$ cat src/rtl/saber_power_if.sv
// Signal bundle between the on/off register, the power controller and the blade stages.
// Plain level signalling, no handshake: inputs are sampled every clock, and outputs are registered state.
interface saber_power_if #(
   parameter int WIDTH  = 8,
   parameter int RAMP_W = 4
);
   logic              on_req;
   logic [1:0]        usage;
   logic              power_mode;
   logic [WIDTH-1:0]  level;
   logic              warn;
   logic              empty;
   logic              blade_en;
   logic [RAMP_W-1:0] blade_ramp;
   logic [2:0]        state;

   modport master (
      output on_req, usage, power_mode,
      input  level, warn, empty, blade_en, blade_ramp, state
   );

   modport slave (
      input  on_req, usage, power_mode,
      output level, warn, empty, blade_en, blade_ramp, state
   );
endinterface

$ cat src/rtl/saber_power_ctrl.sv
// Saber power controller: battery level with charge and usage-dependent drain,
// a low-battery warning with hysteresis, the ignite/retract ramp and a lockout on an empty battery.
module saber_power_ctrl #(
   parameter int WIDTH       = 8,
   parameter int MAX_LEVEL   = 255,
   parameter int RESET_LEVEL = 0,
   parameter int CHARGE_RATE = 2,
   parameter int RATE0       = 0,
   parameter int RATE1       = 1,
   parameter int RATE2       = 2,
   parameter int RATE3       = 4,
   parameter int TICK_DIV    = 4,
   parameter int WARN_LO     = 32,
   parameter int WARN_HI     = 48,
   parameter int IGNITE_CYC  = 8,
   parameter int RAMP_W      = 4,
   parameter int RESTART_MIN = 16
) (
   input logic          clk,
   input logic          rst,
   saber_power_if.slave pwr
);
   localparam logic [2:0] ST_OFF      = 3'd0;
   localparam logic [2:0] ST_IGNITE   = 3'd1;
   localparam logic [2:0] ST_ON       = 3'd2;
   localparam logic [2:0] ST_RETRACT  = 3'd3;
   localparam logic [2:0] ST_DEPLETED = 3'd4;

   localparam int CNT_W = (TICK_DIV > 1) ? $clog2(TICK_DIV) : 1;
   localparam int LW    = WIDTH + 1;

   localparam logic [CNT_W-1:0]  CNT_LAST   = CNT_W'(TICK_DIV - 1);
   localparam logic [LW-1:0]     MAX_L      = LW'(MAX_LEVEL);
   localparam logic [LW-1:0]     CHG_L      = LW'(CHARGE_RATE);
   localparam logic [WIDTH-1:0]  WARN_LO_L  = WIDTH'(WARN_LO);
   localparam logic [WIDTH-1:0]  WARN_HI_L  = WIDTH'(WARN_HI);
   localparam logic [WIDTH-1:0]  RESTART_L  = WIDTH'(RESTART_MIN);
   localparam logic [WIDTH-1:0]  RESET_L    = WIDTH'(RESET_LEVEL);
   localparam logic [RAMP_W-1:0] RAMP_FULL  = RAMP_W'(IGNITE_CYC);
   localparam logic [RAMP_W-1:0] RAMP_LAST  = RAMP_W'(IGNITE_CYC - 1);
   localparam logic [RAMP_W-1:0] RAMP_ONE   = RAMP_W'(1);
   localparam logic              RESET_WARN = (RESET_LEVEL < WARN_LO);

   logic [CNT_W-1:0]  cnt_q, cnt_d;
   logic [WIDTH-1:0]  level_q, level_d;
   logic              warn_q, warn_d;
   logic [2:0]        state_q, state_d;
   logic [RAMP_W-1:0] ramp_q, ramp_d;

   logic              tick;
   logic              drain_active;
   logic              can_light;
   logic [LW-1:0]     rate;
   logic [LW-1:0]     sum;
   logic [LW-1:0]     diff;
   logic [RAMP_W-1:0] ramp_up;
   logic [RAMP_W-1:0] ramp_dn;

   assign tick         = (cnt_q == CNT_LAST);
   assign cnt_d        = tick ? '0 : cnt_q + CNT_W'(1);
   assign drain_active = tick && pwr.power_mode && (state_q == ST_ON);
   assign can_light    = (level_q >= RESTART_L);
   assign ramp_up      = ramp_q + RAMP_ONE;
   assign ramp_dn      = ramp_q - RAMP_ONE;

   always_comb begin
      rate = LW'(RATE0);
      case (pwr.usage)
         2'd0:    rate = LW'(RATE0);
         2'd1:    rate = LW'(RATE1);
         2'd2:    rate = LW'(RATE2);
         default: rate = LW'(RATE3);
      endcase
   end

   // One extra bit carries the overflow/borrow so both directions clamp cleanly.
   assign sum  = {1'b0, level_q} + CHG_L;
   assign diff = {1'b0, level_q} - rate;

   always_comb begin
      level_d = level_q;
      if (tick) begin
         if (!pwr.power_mode) begin
            level_d = (sum > MAX_L) ? MAX_L[WIDTH-1:0] : sum[WIDTH-1:0];
         end else if (state_q == ST_ON) begin
            level_d = diff[WIDTH] ? '0 : diff[WIDTH-1:0];
         end
      end
   end

   always_comb begin
      warn_d = warn_q;
      if (level_d < WARN_LO_L) begin
         warn_d = 1'b1;
      end else if (level_d >= WARN_HI_L) begin
         warn_d = 1'b0;
      end
   end

   always_comb begin
      state_d = state_q;
      ramp_d  = ramp_q;
      case (state_q)
         ST_OFF: begin
            ramp_d = '0;
            if (pwr.on_req && can_light) begin
               ramp_d  = RAMP_ONE;
               state_d = (RAMP_ONE == RAMP_FULL) ? ST_ON : ST_IGNITE;
            end
         end
         ST_IGNITE: begin
            if (!pwr.on_req) begin
               ramp_d  = ramp_dn;
               state_d = (ramp_dn == '0) ? ST_OFF : ST_RETRACT;
            end else begin
               ramp_d  = ramp_up;
               state_d = (ramp_up == RAMP_FULL) ? ST_ON : ST_IGNITE;
            end
         end
         ST_ON: begin
            ramp_d = RAMP_FULL;
            // Running dry beats a release in the same cycle so the lockout cannot be skipped.
            if (drain_active && (level_d == '0)) begin
               ramp_d  = '0;
               state_d = ST_DEPLETED;
            end else if (!pwr.on_req) begin
               ramp_d  = RAMP_LAST;
               state_d = (RAMP_LAST == '0) ? ST_OFF : ST_RETRACT;
            end
         end
         ST_RETRACT: begin
            if (pwr.on_req && can_light) begin
               ramp_d  = ramp_up;
               state_d = (ramp_up == RAMP_FULL) ? ST_ON : ST_IGNITE;
            end else begin
               ramp_d  = ramp_dn;
               state_d = (ramp_dn == '0) ? ST_OFF : ST_RETRACT;
            end
         end
         ST_DEPLETED: begin
            ramp_d = '0;
            if (!pwr.on_req && can_light) begin
               state_d = ST_OFF;
            end
         end
         default: begin
            ramp_d  = '0;
            state_d = ST_OFF;
         end
      endcase
   end

   always_ff @(posedge clk) begin
      if (rst) begin
         cnt_q   <= '0;
         level_q <= RESET_L;
         warn_q  <= RESET_WARN;
         state_q <= ST_OFF;
         ramp_q  <= '0;
      end else begin
         cnt_q   <= cnt_d;
         level_q <= level_d;
         warn_q  <= warn_d;
         state_q <= state_d;
         ramp_q  <= ramp_d;
      end
   end

   assign pwr.level      = level_q;
   assign pwr.warn       = warn_q;
   assign pwr.empty      = (level_q == '0);
   assign pwr.blade_en   = (state_q == ST_IGNITE) || (state_q == ST_ON) || (state_q == ST_RETRACT);
   assign pwr.blade_ramp = ramp_q;
   assign pwr.state      = state_q;
endmodule

$ cat src/flat_wrapper.sv
// flat-port wrapper written by rule: the top's interface ports become plain ports
module saber_power_ctrl_flat 
#(
   parameter int WIDTH       = 8,
   parameter int MAX_LEVEL   = 255,
   parameter int RESET_LEVEL = 0,
   parameter int CHARGE_RATE = 2,
   parameter int RATE0       = 0,
   parameter int RATE1       = 1,
   parameter int RATE2       = 2,
   parameter int RATE3       = 4,
   parameter int TICK_DIV    = 4,
   parameter int WARN_LO     = 32,
   parameter int WARN_HI     = 48,
   parameter int IGNITE_CYC  = 8,
   parameter int RAMP_W      = 4,
   parameter int RESTART_MIN = 16
)
  (clk, rst, pwr_on_req, pwr_usage, pwr_power_mode, pwr_level, pwr_warn, pwr_empty, pwr_blade_en, pwr_blade_ramp, pwr_state);
  saber_power_if #(.WIDTH(WIDTH), .RAMP_W(RAMP_W)) pwr_i ();
  input logic clk;
  input logic rst;
  input wire logic [$bits(pwr_i.on_req)-1:0] pwr_on_req;
  input wire logic [$bits(pwr_i.usage)-1:0] pwr_usage;
  input wire logic [$bits(pwr_i.power_mode)-1:0] pwr_power_mode;
  output wire logic [$bits(pwr_i.level)-1:0] pwr_level;
  output wire logic [$bits(pwr_i.warn)-1:0] pwr_warn;
  output wire logic [$bits(pwr_i.empty)-1:0] pwr_empty;
  output wire logic [$bits(pwr_i.blade_en)-1:0] pwr_blade_en;
  output wire logic [$bits(pwr_i.blade_ramp)-1:0] pwr_blade_ramp;
  output wire logic [$bits(pwr_i.state)-1:0] pwr_state;
  assign pwr_i.on_req = pwr_on_req;
  assign pwr_i.usage = pwr_usage;
  assign pwr_i.power_mode = pwr_power_mode;
  assign pwr_level = pwr_i.level;
  assign pwr_warn = pwr_i.warn;
  assign pwr_empty = pwr_i.empty;
  assign pwr_blade_en = pwr_i.blade_en;
  assign pwr_blade_ramp = pwr_i.blade_ramp;
  assign pwr_state = pwr_i.state;
  saber_power_ctrl #(.WIDTH(WIDTH), .MAX_LEVEL(MAX_LEVEL), .RESET_LEVEL(RESET_LEVEL), .CHARGE_RATE(CHARGE_RATE), .RATE0(RATE0), .RATE1(RATE1), .RATE2(RATE2), .RATE3(RATE3), .TICK_DIV(TICK_DIV), .WARN_LO(WARN_LO), .WARN_HI(WARN_HI), .IGNITE_CYC(IGNITE_CYC), .RAMP_W(RAMP_W), .RESTART_MIN(RESTART_MIN)) u_core (.clk(clk), .rst(rst), .pwr(pwr_i));
endmodule
$ cat config.mk
export PLATFORM = asap7
export DESIGN_NAME = saber_power_ctrl_flat
export DESIGN_NICKNAME = d
export VERILOG_FILES = /design/src/rtl/saber_power_if.sv /design/src/rtl/saber_power_ctrl.sv /design/src/flat_wrapper.sv
export SDC_FILE = /design/constraint.sdc
export NUM_CORES = 1
export LEC_CHECK = 0
export ABC_AREA = 0
export BUFFER_PORTS_ARGS = -buffer_cell BUFx2_ASAP7_75t_R
export CORE_UTILIZATION = 45
export CORNER = TC
export CTS_BUF_LIST = BUFx4_ASAP7_75t_R BUFx8_ASAP7_75t_R BUFx16f_ASAP7_75t_R
export CTS_CLUSTER_SIZE = 20
export DETAILED_ROUTE_END_ITERATION = 8
export GPL_TIMING_DRIVEN = 0
export PLACE_DENSITY = 0.69
export SETUP_SLACK_MARGIN = 30.0
export SYNTH_ARGS = -nofsm -noshare
export SYNTH_HDL_FRONTEND = slang
export SYNTH_SLANG_ARGS = --single-unit
$ cat constraint.sdc
# times in ps, capacitances in fF
create_clock -name clk -period 415 [get_ports clk]
set_clock_uncertainty 20 [all_clocks]
set_input_delay 0 -clock clk [delete_from_list [all_inputs] [get_ports clk]]
set_output_delay 0 -clock clk [all_outputs]
set_load 0.5 [all_outputs]
* Word level (Yosys, flattened, before mapping)
Index checks and enable logic that the tools add are counted.
** Cells by class
- Add/subtract/negate cells :: 5
- Order comparisons :: 4
- Equality and inequality tests :: 11
- Mux-type cells :: 21
- Reductions and logical operators :: 16
** Operators with widths (number)
- two-way mux 8 bit :: 5
- two-way mux 3 bit :: 6
- logical NOT 8 bit :: 2
- two-way mux 4 bit :: 4
- one-hot mux 4 bit (4 select lines) :: 1
- one-hot mux 3 bit (5 select lines) :: 1
- adder 8 x 2 -> 9 bit (second input constant) :: 1
- greater-than comparator 9 x 8 -> 1 bit (second input constant) :: 1
- one-hot mux 3 bit (3 select lines) :: 1
- subtractor 8 x 3 -> 9 bit :: 1
- greater-or-equal comparator 8 x 5 -> 1 bit (second input constant) :: 1
- greater-or-equal comparator 8 x 6 -> 1 bit (second input constant) :: 1
- less-than comparator 8 x 6 -> 1 bit (second input constant) :: 1
- == test 3 x 2 -> 1 bit (second input constant) :: 2
- logical AND 1 bit :: 5
- adder 4 x 1 -> 4 bit (second input constant) :: 1
- == test 2 bit (second input constant) :: 2
- == test 4 bit (second input constant) :: 1
- logical NOT 4 bit :: 1
- two-way mux 2 bit :: 2
- != test 2 x 1 -> 1 bit (second input constant) :: 2
- OR reduction 2 bit :: 2
- subtractor 4 x 1 -> 4 bit (second input constant) :: 1
- == test 3 x 1 -> 1 bit (second input constant) :: 1
- 10 further kinds :: 11
** Word-level totals
- Bits in registers :: 18
- Input bits :: 6
- Output and inout bits :: 18
- Logic and storage cells :: 62

* Depth between registers and ports, before layout
Gate-level depths: netlist (run 1).
- Depth in word-level cells :: 11
- Depth in mapped cells :: 12

* Worst setup path after synthesis (run 1)
No wires, ideal clock.
- Path type :: flip-flop to flip-flop
- Start point :: register u_core.level_q[0], in the netlist u_core.pwr.level[0]
- End point :: register u_core.ramp_q[3], in the netlist u_core.pwr.blade_ramp[3]
- Setup time :: 20.4 ps
- Arrival :: 384.6 ps
- Data required time :: 374.6 ps
- Setup slack :: -10.1 ps
- Cell stages (with the launch flop) :: 12
- Path buffers :: 1
- Period minus slack after synthesis :: 425.1 ps
- Cells stage by stage :: DFFHQNx1 INVx1 OR3x1 FAx1 AO31x2 AND3x1 BUFx6f AND2x4 AND5x1 NOR3x2 NAND3x2 AO32x1
** Between the ends
- Longest elaborated chain between the ends :: 9
- Elaborated cells on any way between the ends :: 15
- Classes of those cells :: add/sub (2); order compare (2); mux (8); reduce/logical (3)
** Ends and longest elaborated chain
- from (decl) :: RTL line saber_power_ctrl.sv:45 : logic [WIDTH-1:0] level_q, level_d;
- from (signal assigned) :: RTL line saber_power_ctrl.sv:162 : level_q <= level_d;
- adder 8 x 2 -> 9 bit or subtractor 8 x 3 -> 9 bit (tied branches) :: RTL line saber_power_ctrl.sv:77, saber_power_ctrl.sv:78
- greater-than comparator 9 x 8 -> 1 bit or two-way mux 8 bit (tied branches) :: RTL line saber_power_ctrl.sv:84, saber_power_ctrl.sv:86
- two-way mux 8 bit (on tied branches) :: RTL line saber_power_ctrl.sv:84, saber_power_ctrl.sv:85
- two-way mux 8 bit :: RTL line saber_power_ctrl.sv:83 : if (!pwr.power_mode) begin
- two-way mux 8 bit :: RTL line saber_power_ctrl.sv:82 : if (tick) begin
- logical NOT 8 bit :: RTL line saber_power_ctrl.sv:123 : if (drain_active && (level_d == '0)) begin
- logical AND 1 bit :: RTL line saber_power_ctrl.sv:123
- two-way mux 4 bit :: RTL line saber_power_ctrl.sv:123
- one-hot mux 4 bit (4 select lines) * :: RTL line saber_power_ctrl.sv:103 : case (state_q)
- to (signal assigned) :: RTL line saber_power_ctrl.sv:165 : ramp_q <= ramp_d;
- to (decl) :: RTL line saber_power_ctrl.sv:48 : logic [RAMP_W-1:0] ramp_q, ramp_d;
Mark *: on every way between the ends. The rest lies on a longest branch, timed or not.
A chain may end at the register's enable or synchronous reset.

* Worst setup path in the final report (run 1)
- Start point :: register u_core.level_q[1], in the netlist u_core.pwr.level[1]
- End point :: register u_core.ramp_q[2], in the netlist u_core.pwr.blade_ramp[2]
The elaborated chain is that of the path after synthesis.

==> results of run 1 <==
power breakdown:
part | switching [uW] | internal [uW]
Combinational | 19.6 | 19.9
Clock | 17.2 | 21.1
Sequential | 2.68 | 54.4
Total | 39.4 | 95.4
registers in the layout, summed over array words and instances, names as in the netlist:
register	flops
u_core.pwr.warn	1
u_core.pwr.blade_ramp	4
u_core.pwr.level	8
u_core.cnt_q	2
u_core.pwr.state	3
kinds of logic after synthesis:
group	after synthesis	share of synthesized area, %
AND/OR/NAND/NOR	84	35.0
AO/OA/AOI/OAI	56	28.7
buffers and inverters	36	9.68
flip-flops	18	21.8
XOR/XNOR	6	3.99
adder cells (fa/ha/maj)	1	0.847
how the worst max path moves through the flow:
| stage | startpoint | endpoint | cells past startpoint |
|---|---|---|---|
| 3_3_place_gp | u_core.pwr.level[0] | u_core.pwr.blade_ramp[2] | 11 |
| 3_5_place_dp | u_core.pwr.level[0] | u_core.pwr.blade_ramp[2] | 11 |
| 5_1_grt | u_core.pwr.level[0] | u_core.pwr.blade_ramp[2] | 12 |
| 4_1_cts | u_core.pwr.level[0] | u_core.pwr.blade_ramp[2] | 12 |
| 6_report | u_core.pwr.level[1] | u_core.pwr.blade_ramp[2] | 12 |
| 2_1_floorplan | u_core.pwr.level[0] | u_core.pwr.blade_ramp[2] | 11 |
cell type report:
type / count / share of cell area, %
Sequential cell: 18 / 18.0
Timing Repair Buffer: 36 / 9.39
Inverter: 23 / 3.55
Tap cell: 52 / 5.19
Multi-Input combinational cell: 147 / 57.8
Buffer: 13 / 4.45
Clock buffer: 4 / 1.65
per-stage QoR:
stage / hold slack (ps) / instances / setup WS (ps)
2_1_floorplan: -4.67 / 201 / -6.68
5_1_grt: 4.37 / 293 / -6.28
6_report: 2.02 / 293 / 9.87
3_3_place_gp: 19.9 / 274 / -35.3
4_1_cts: 2.06 / 289 / 7.75
3_5_place_dp: 19.7 / 274 / -34.1
critical path, delay by kind of cell, from the launching register on:
kind / cells / cell delay (ps)
buf+inv: 4 / 95
fa+ha+maj: 1 / 26
compound gates: 3 / 87
flops: 1 / 55
simple gates: 4 / 115
metal layers:
layer / routed length, microns / vias to the layer above / part of all wire (%) / GRT usage [%]
M1: - / 804 / - / -
M2: 218 / 1076 / 43 / 17.2
M3: 238 / 93 / 47 / 14.1
M4: 37 / 15 / 7.3 / 1.64
M5: 14 / 0 / 2.8 / 1.86
M6: 0 / 0 / 0 / 0
M7: 0 / - / 0 / 0
synthesized netlist by cell type, drive strengths merged (3+ instances only):
cell type and number:
AND4 6, AND3 15, OR3 4, OAI21 3
AO22 4, OR4 5, INV 23, OAI22 3
DFFHQN 18, NOR3 3, NAND2 13, AO32 7
AO221 3, OR5 3, AND5 4, OA21 4
AOI21 4, AO21 18, XNOR2 4, NOR2 14
BUF 13, AND2 13
what timing repair did:
| item | CTS | global route |
|---|---|---|
| endpoints found under the setup margin | 10 | 8 |
| setup buffers | 4 | 4 |
| pin swaps | 6 | 4 |
| hold buffers | 7 | 0 |
| hold endpoints to repair | 18 | 0 |
==> results.json, run 1 <==
{
  "rsz_0062_raised_after_global_routing": "true",
  "max-clock-path-buffers": 2,
  "drive_above_1_share_pct": 39.4,
  "drt_pass1_iterations": 3,
  "worst-endpoint-arrival_ps": 433,
  "grt_first_pass_wirelength_microns": 828,
  "finalNetCount": 249,
  "diodes": 0,
  "remaining_drc_errors": 0,
  "finish.utilization_pct": 57.0,
  "drt-wirelength-per-cell_microns": 1.73,
  "worstSetupEndpointType": "flip-flop",
  "max_slew_headroom_pct": 80.4,
  "post_synth_inst_count": 201,
  "end_of_the_worst_hold_path": "u_core.pwr.level[3]",
  "reg2regPathDepth": 12,
  "largest_net_degree_at_the_start_of_global_routing": 11,
  "p_per_area_mw_per_mm2": 4620,
  "synth_area_leader_cell": "DFFHQNx1",
  "final.period_utilization_pct": 97.6,
  "crit-reg2reg-capture": "u_core.pwr.blade_ramp[2]",
  "grt-ovfl-total": 0,
  "die_height_microns": 9.32,
  "yosys_warnings": 1,
  "tritoncts": "done",
  "grt_pass1_vias": 1837,
  "netlist_area_sq_um": 24.1,
  "flow.area_growth_from_synthesis_pct": 21.1,
  "fin_setup_tns_ps": 0,
  "placed_area_sq_um": 27.5,
  "synthDominantCellAreaShare_pct": 21.8,
  "tritoncts.num_buffers": 3,
  "hold_path_startpoint": "pwr_usage[0]",
  "drt_iter0_markers": 34,
  "worst_path_most_repeated_cell": "AO32x1",
  "critical_path_class": "reg2reg",
  "place.detailed.hpwl_microns": 373,
  "run_status": "finished, final reports clean",
  "synth_sequential_area_ratio_pct": 21.8,
  "number_of_cells_upsized_or_downsized_after_cts": 0,
  "required_ps": 443,
  "clk-insertion-delay-late_ps": 51,
  "cts_root_buf": "BUFx4",
  "number_of_max_cap_violations": 0,
  "setup_viol": 0,
  "synthesis.nets": 208,
  "fin_total_pwr_uw": 135,
  "synth.ff_latch_count": 18,
  "hp-class": "in2reg",
  "cp_max_fo": 10,
  "max_clock_freq_mhz": 2470,
  "groute.usage.overall_pct": 7.18,
  "p_leak_uw": 0.0286,
  "worst_max_slew_pin_slew_ps": 62.8,
  "ys_dominant_reg_cell": "DFFHQNx1",
  "holdPathStages": 5,
  "drt_wl_total_microns": 508,
  "start_util_pct": 47.1,
  "route.antenna.remaining_nets": 0,
  "multi_input_comb_area_sq_um": 16.9,
  "ir_worst_vdd_mv": 1.85,
  "layout.cells.most_common_list": "BUFx2, INVx1, AO21x1, DFFHQNx1, AND3x1",
  "clock_tree.htree_level_count": 1,
  "slowest_delay_ps": 55,
  "clkSinkCount": 18,
  "async_flop_share_pct": 0,
  "avgViaCountPerCell": 6.78,
  "final-max-slew-violation-count": 0,
  "std_cell_rows": 26,
  "kind_of_start_point_of_the_critical_path": "flip-flop",
  "worst-r2r-setup-slack_ps": 10,
  "clock_transition_at_the_registers_of_the_reported_paths_ps": 22,
  "die-area_sq_um": 86.8,
  "globalplace.congestion": 0.564,
  "yosysUniqueCellTypes": 43,
  "register_area_sq_um": 5.25,
  "vias": 1988,
  "critical_path.cell_chain": "BUFx4f, INVx1, FAx1, BUFx3, AO31x2, AND3x1, BUFx6f, AND2x4, AO32x1, AND4x2, NAND3x2, AO32x1",
  "core-area_sq_um": 51.2,
  "most_common_library_cell_in_the_layout_ignoring_fill_and_taps": "BUFx2",
  "finish.instance_area_sq_um": 29.2,
  "finalCriticalPeriod_ps": 405,
  "boundaryPins": 24,
  "buffer_ports.inserted": 21,
  "timing.critical_path.slowest_stage_cell": "DFFHQNx1",
  "crit-reg2reg-launch": "u_core.pwr.level[1]",
  "netlist_top_cells_area": "DFFHQNx1, AO21x1, AND3x1, NOR2x1, NAND2x1",
  "timing_hold_violations_final": 0,
  "die_w_microns": 9.32,
  "post_synth.cell_area_avg_sq_um": 0.120,
  "fillers": 303
}
No activity file was read; power rests on OpenSTA's default activity.
==> run 2: changes to the inputs <==
Settings changed: RECOVER_POWER from default to 100.
==> run 2 against run 1 <==
  * Register-to-register slack about the same
  * Cell area down 0.10%
  * Global-route usage unchanged
  * Routed wire length up 0.39%
  * Total power about the same
  * Worst hold slack about the same
  * Critical path type unchanged
  * Critical endpoint unchanged
  * Largest cell class unchanged
==> results.json, run 2 (synthesis gave the netlist of run 1 again) <==
{
  "drive_above_1_share_pct": 39.4,
  "holdPathStages": 5,
  "finish.instance_area_sq_um": 29.2,
  "grt-ovfl-total": 0,
  "crit-reg2reg-capture": "u_core.pwr.blade_ramp[2]",
  "power_switching_uw": 39.5,
  "worstSetupEndpointType": "flip-flop",
  "place.detailed.hpwl_microns": 373,
  "timing_hold_violations_final": 0,
  "boundaryPins": 24,
  "final.period_utilization_pct": 97.8,
  "max_slew_headroom_pct": 79.9,
  "vias": 2037,
  "placed_area_sq_um": 27.5,
  "tritoncts": "done",
  "fillers": 303,
  "buffer_ports.inserted": 21,
  "critical_path_class": "reg2reg",
  "kind_of_start_point_of_the_critical_path": "flip-flop",
  "drt-wirelength-per-cell_microns": 1.74,
  "drt_wl_total_microns": 510,
  "grt_pass1_vias": 1837,
  "clkSinkCount": 18,
  "number_of_cells_upsized_or_downsized_after_cts": 0,
  "critical_path.cell_chain": "INVx1, OR3x1, FAx1, BUFx3, AO31x2, AND3x1, BUFx6f, AND2x4, AO32x1, AND4x2, NAND3x2, AO32x1",
  "end_of_the_worst_hold_path": "u_core.pwr.level[3]",
  "clk-insertion-delay-late_ps": 51,
  "core-area_sq_um": 51.2,
  "max_clock_freq_mhz": 2460,
  "clock_transition_at_the_registers_of_the_reported_paths_ps": 22,
  "cpLargestDelayFamily": "simple AND/OR/NAND/NOR gates",
  "netSwitchingFraction_pct": 29.3,
  "worst_max_slew_pin_slew_ps": 64.2,
  "drt_pass1_iterations": 3,
  "power.combinational.fraction_pct": 29.3,
  "hp-class": "in2reg",
  "timing.critical_path.slowest_stage_cell": "DFFHQNx1",
  "finalCriticalPeriod_ps": 406,
  "worst_path_most_repeated_cell": "AO32x1",
  "start_util_pct": 47.1,
  "cp.buffers_inverters": 3,
  "rsz_0062_raised_after_global_routing": "true",
  "hold_path_startpoint": "pwr_usage[0]",
  "drt_iter0_markers": 37,
  "reg2regPathDepth": 12,
  "groute.usage.overall_pct": 7.18,
  "multi_input_comb_area_sq_um": 16.9,
  "worst-r2r-setup-slack_ps": 9,
  "globalplace.congestion": 0.564,
  "number_of_max_cap_violations": 0,
  "p_int_uw": 95.4,
  "sequentialPowerShare_pct": 42.3,
  "finalNetCount": 249,
  "required_ps": 445,
  "clock_tree.htree_level_count": 1,
  "p_leak_uw": 0.0285,
  "avgViaCountPerCell": 6.95,
  "grt_first_pass_wirelength_microns": 828,
  "largest_net_degree_at_the_start_of_global_routing": 11,
  "clkPwrFrac_pct": 28.4,
  "remaining_drc_errors": 0,
  "die_w_microns": 9.32,
  "layout.cells.most_common_list": "BUFx2, INVx1, AO21x1, DFFHQNx1, AND3x1",
  "crit-reg2reg-launch": "u_core.pwr.level[0]",
  "fin_setup_tns_ps": 0,
  "p_per_area_mw_per_mm2": 4630,
  "fin_total_pwr_uw": 135,
  "ir_worst_vdd_mv": 1.86,
  "final-max-slew-violation-count": 0,
  "cts_root_buf": "BUFx4",
  "slowest_delay_ps": 58,
  "cp_max_fo": 7,
  "largest_reg_flops": 8,
  "die-area_sq_um": 86.8,
  "setup_viol": 0,
  "route.antenna.remaining_nets": 0,
  "run_status": "finished, final reports clean",
  "std_cell_rows": 26,
  "worst-endpoint-arrival_ps": 436,
  "die_height_microns": 9.32,
  "register_area_sq_um": 5.25,
  "tritoncts.num_buffers": 3,
  "max-clock-path-buffers": 2,
  "flow.area_growth_from_synthesis_pct": 21.0,
  "most_common_library_cell_in_the_layout_ignoring_fill_and_taps": "BUFx2",
  "diodes": 0
}
## run 2: cell types whose count changed in the layout (fill, tap and decap cells not counted)
cell   before  now
BUFx3      11    9
BUFx2      33   35
## run 2: what timing repair did
| item | CTS | global route |
|---|---|---|
| endpoints found under the hold margin | 18 | 0 |
| setup buffers | 4 | 4 |
| pin swaps | 6 | 4 |
| hold buffers | 7 | 0 |
| setup endpoints to repair | 10 | 8 |
## run 2: cell type report
class | instances | share of cell area (%)
timing repair buffer | 36 | 9.40
buffer | 13 | 4.35
sequential | 18 | 18.0
tap | 52 | 5.20
clock buffer | 4 | 1.65
inverter | 23 | 3.55
multi-input combinational | 147 | 57.9
## run 2: how the worst max path moves through the flow
stage                               end                 from  cells past startpoint  slack, ps
2_1_floorplan  u_core.pwr.blade_ramp[2]  u_core.pwr.level[0]                     11         -7
3_3_place_gp   u_core.pwr.blade_ramp[2]  u_core.pwr.level[0]                     11        -35
3_5_place_dp   u_core.pwr.blade_ramp[2]  u_core.pwr.level[0]                     11        -34
4_1_cts        u_core.pwr.blade_ramp[2]  u_core.pwr.level[0]                     12          8
5_1_grt        u_core.pwr.blade_ramp[2]  u_core.pwr.level[0]                     12         -6
6_report       u_core.pwr.blade_ramp[2]  u_core.pwr.level[0]                     12          9
## run 2: per-layer routing
layer,vias up,global-route usage (%),routed length (microns),part of all wire (%)
M7,-,0,0,0
M6,0,0,0,0
M5,0,1.86,14,2.7
M4,15,1.64,40,7.8
M3,101,14.1,241,47
M2,1117,17.2,214,42
M1,804,-,-,-
## run 2: power by group through the flow
stage               clock network (uW)  registers (uW)  logic, uW
floorplan                            0            58.8       30.7
global placement                     0            59.2       36.8
detailed placement                   0            59.2       36.8
CTS                               38.8            57.0       39.0
global route                      40.1            57.2       41.2
finish                            38.3            57.1       39.5
## run 2: tightest hold or removal path: stages
cell and delay, ps:
BUFx3 19, AO22x1 27, AOI21x1 11, OR3x1 19
AOI21x1 11
## run 2: per-stage QoR
stage | worst slack (ps) | utilization (%) | std cells | hold WS (ps)
after detailed placement | -34.1 | 53.7 | 274 | 19.7
after global placement | -35.3 | 53.7 | 274 | 19.9
after global routing | -6.28 | 57.0 | 293 | 4.37
final | 9.07 | 57.0 | 293 | 1.99
after floorplan | -6.68 | - | 201 | -4.67
after CTS | 7.75 | 56.4 | 289 | 2.06
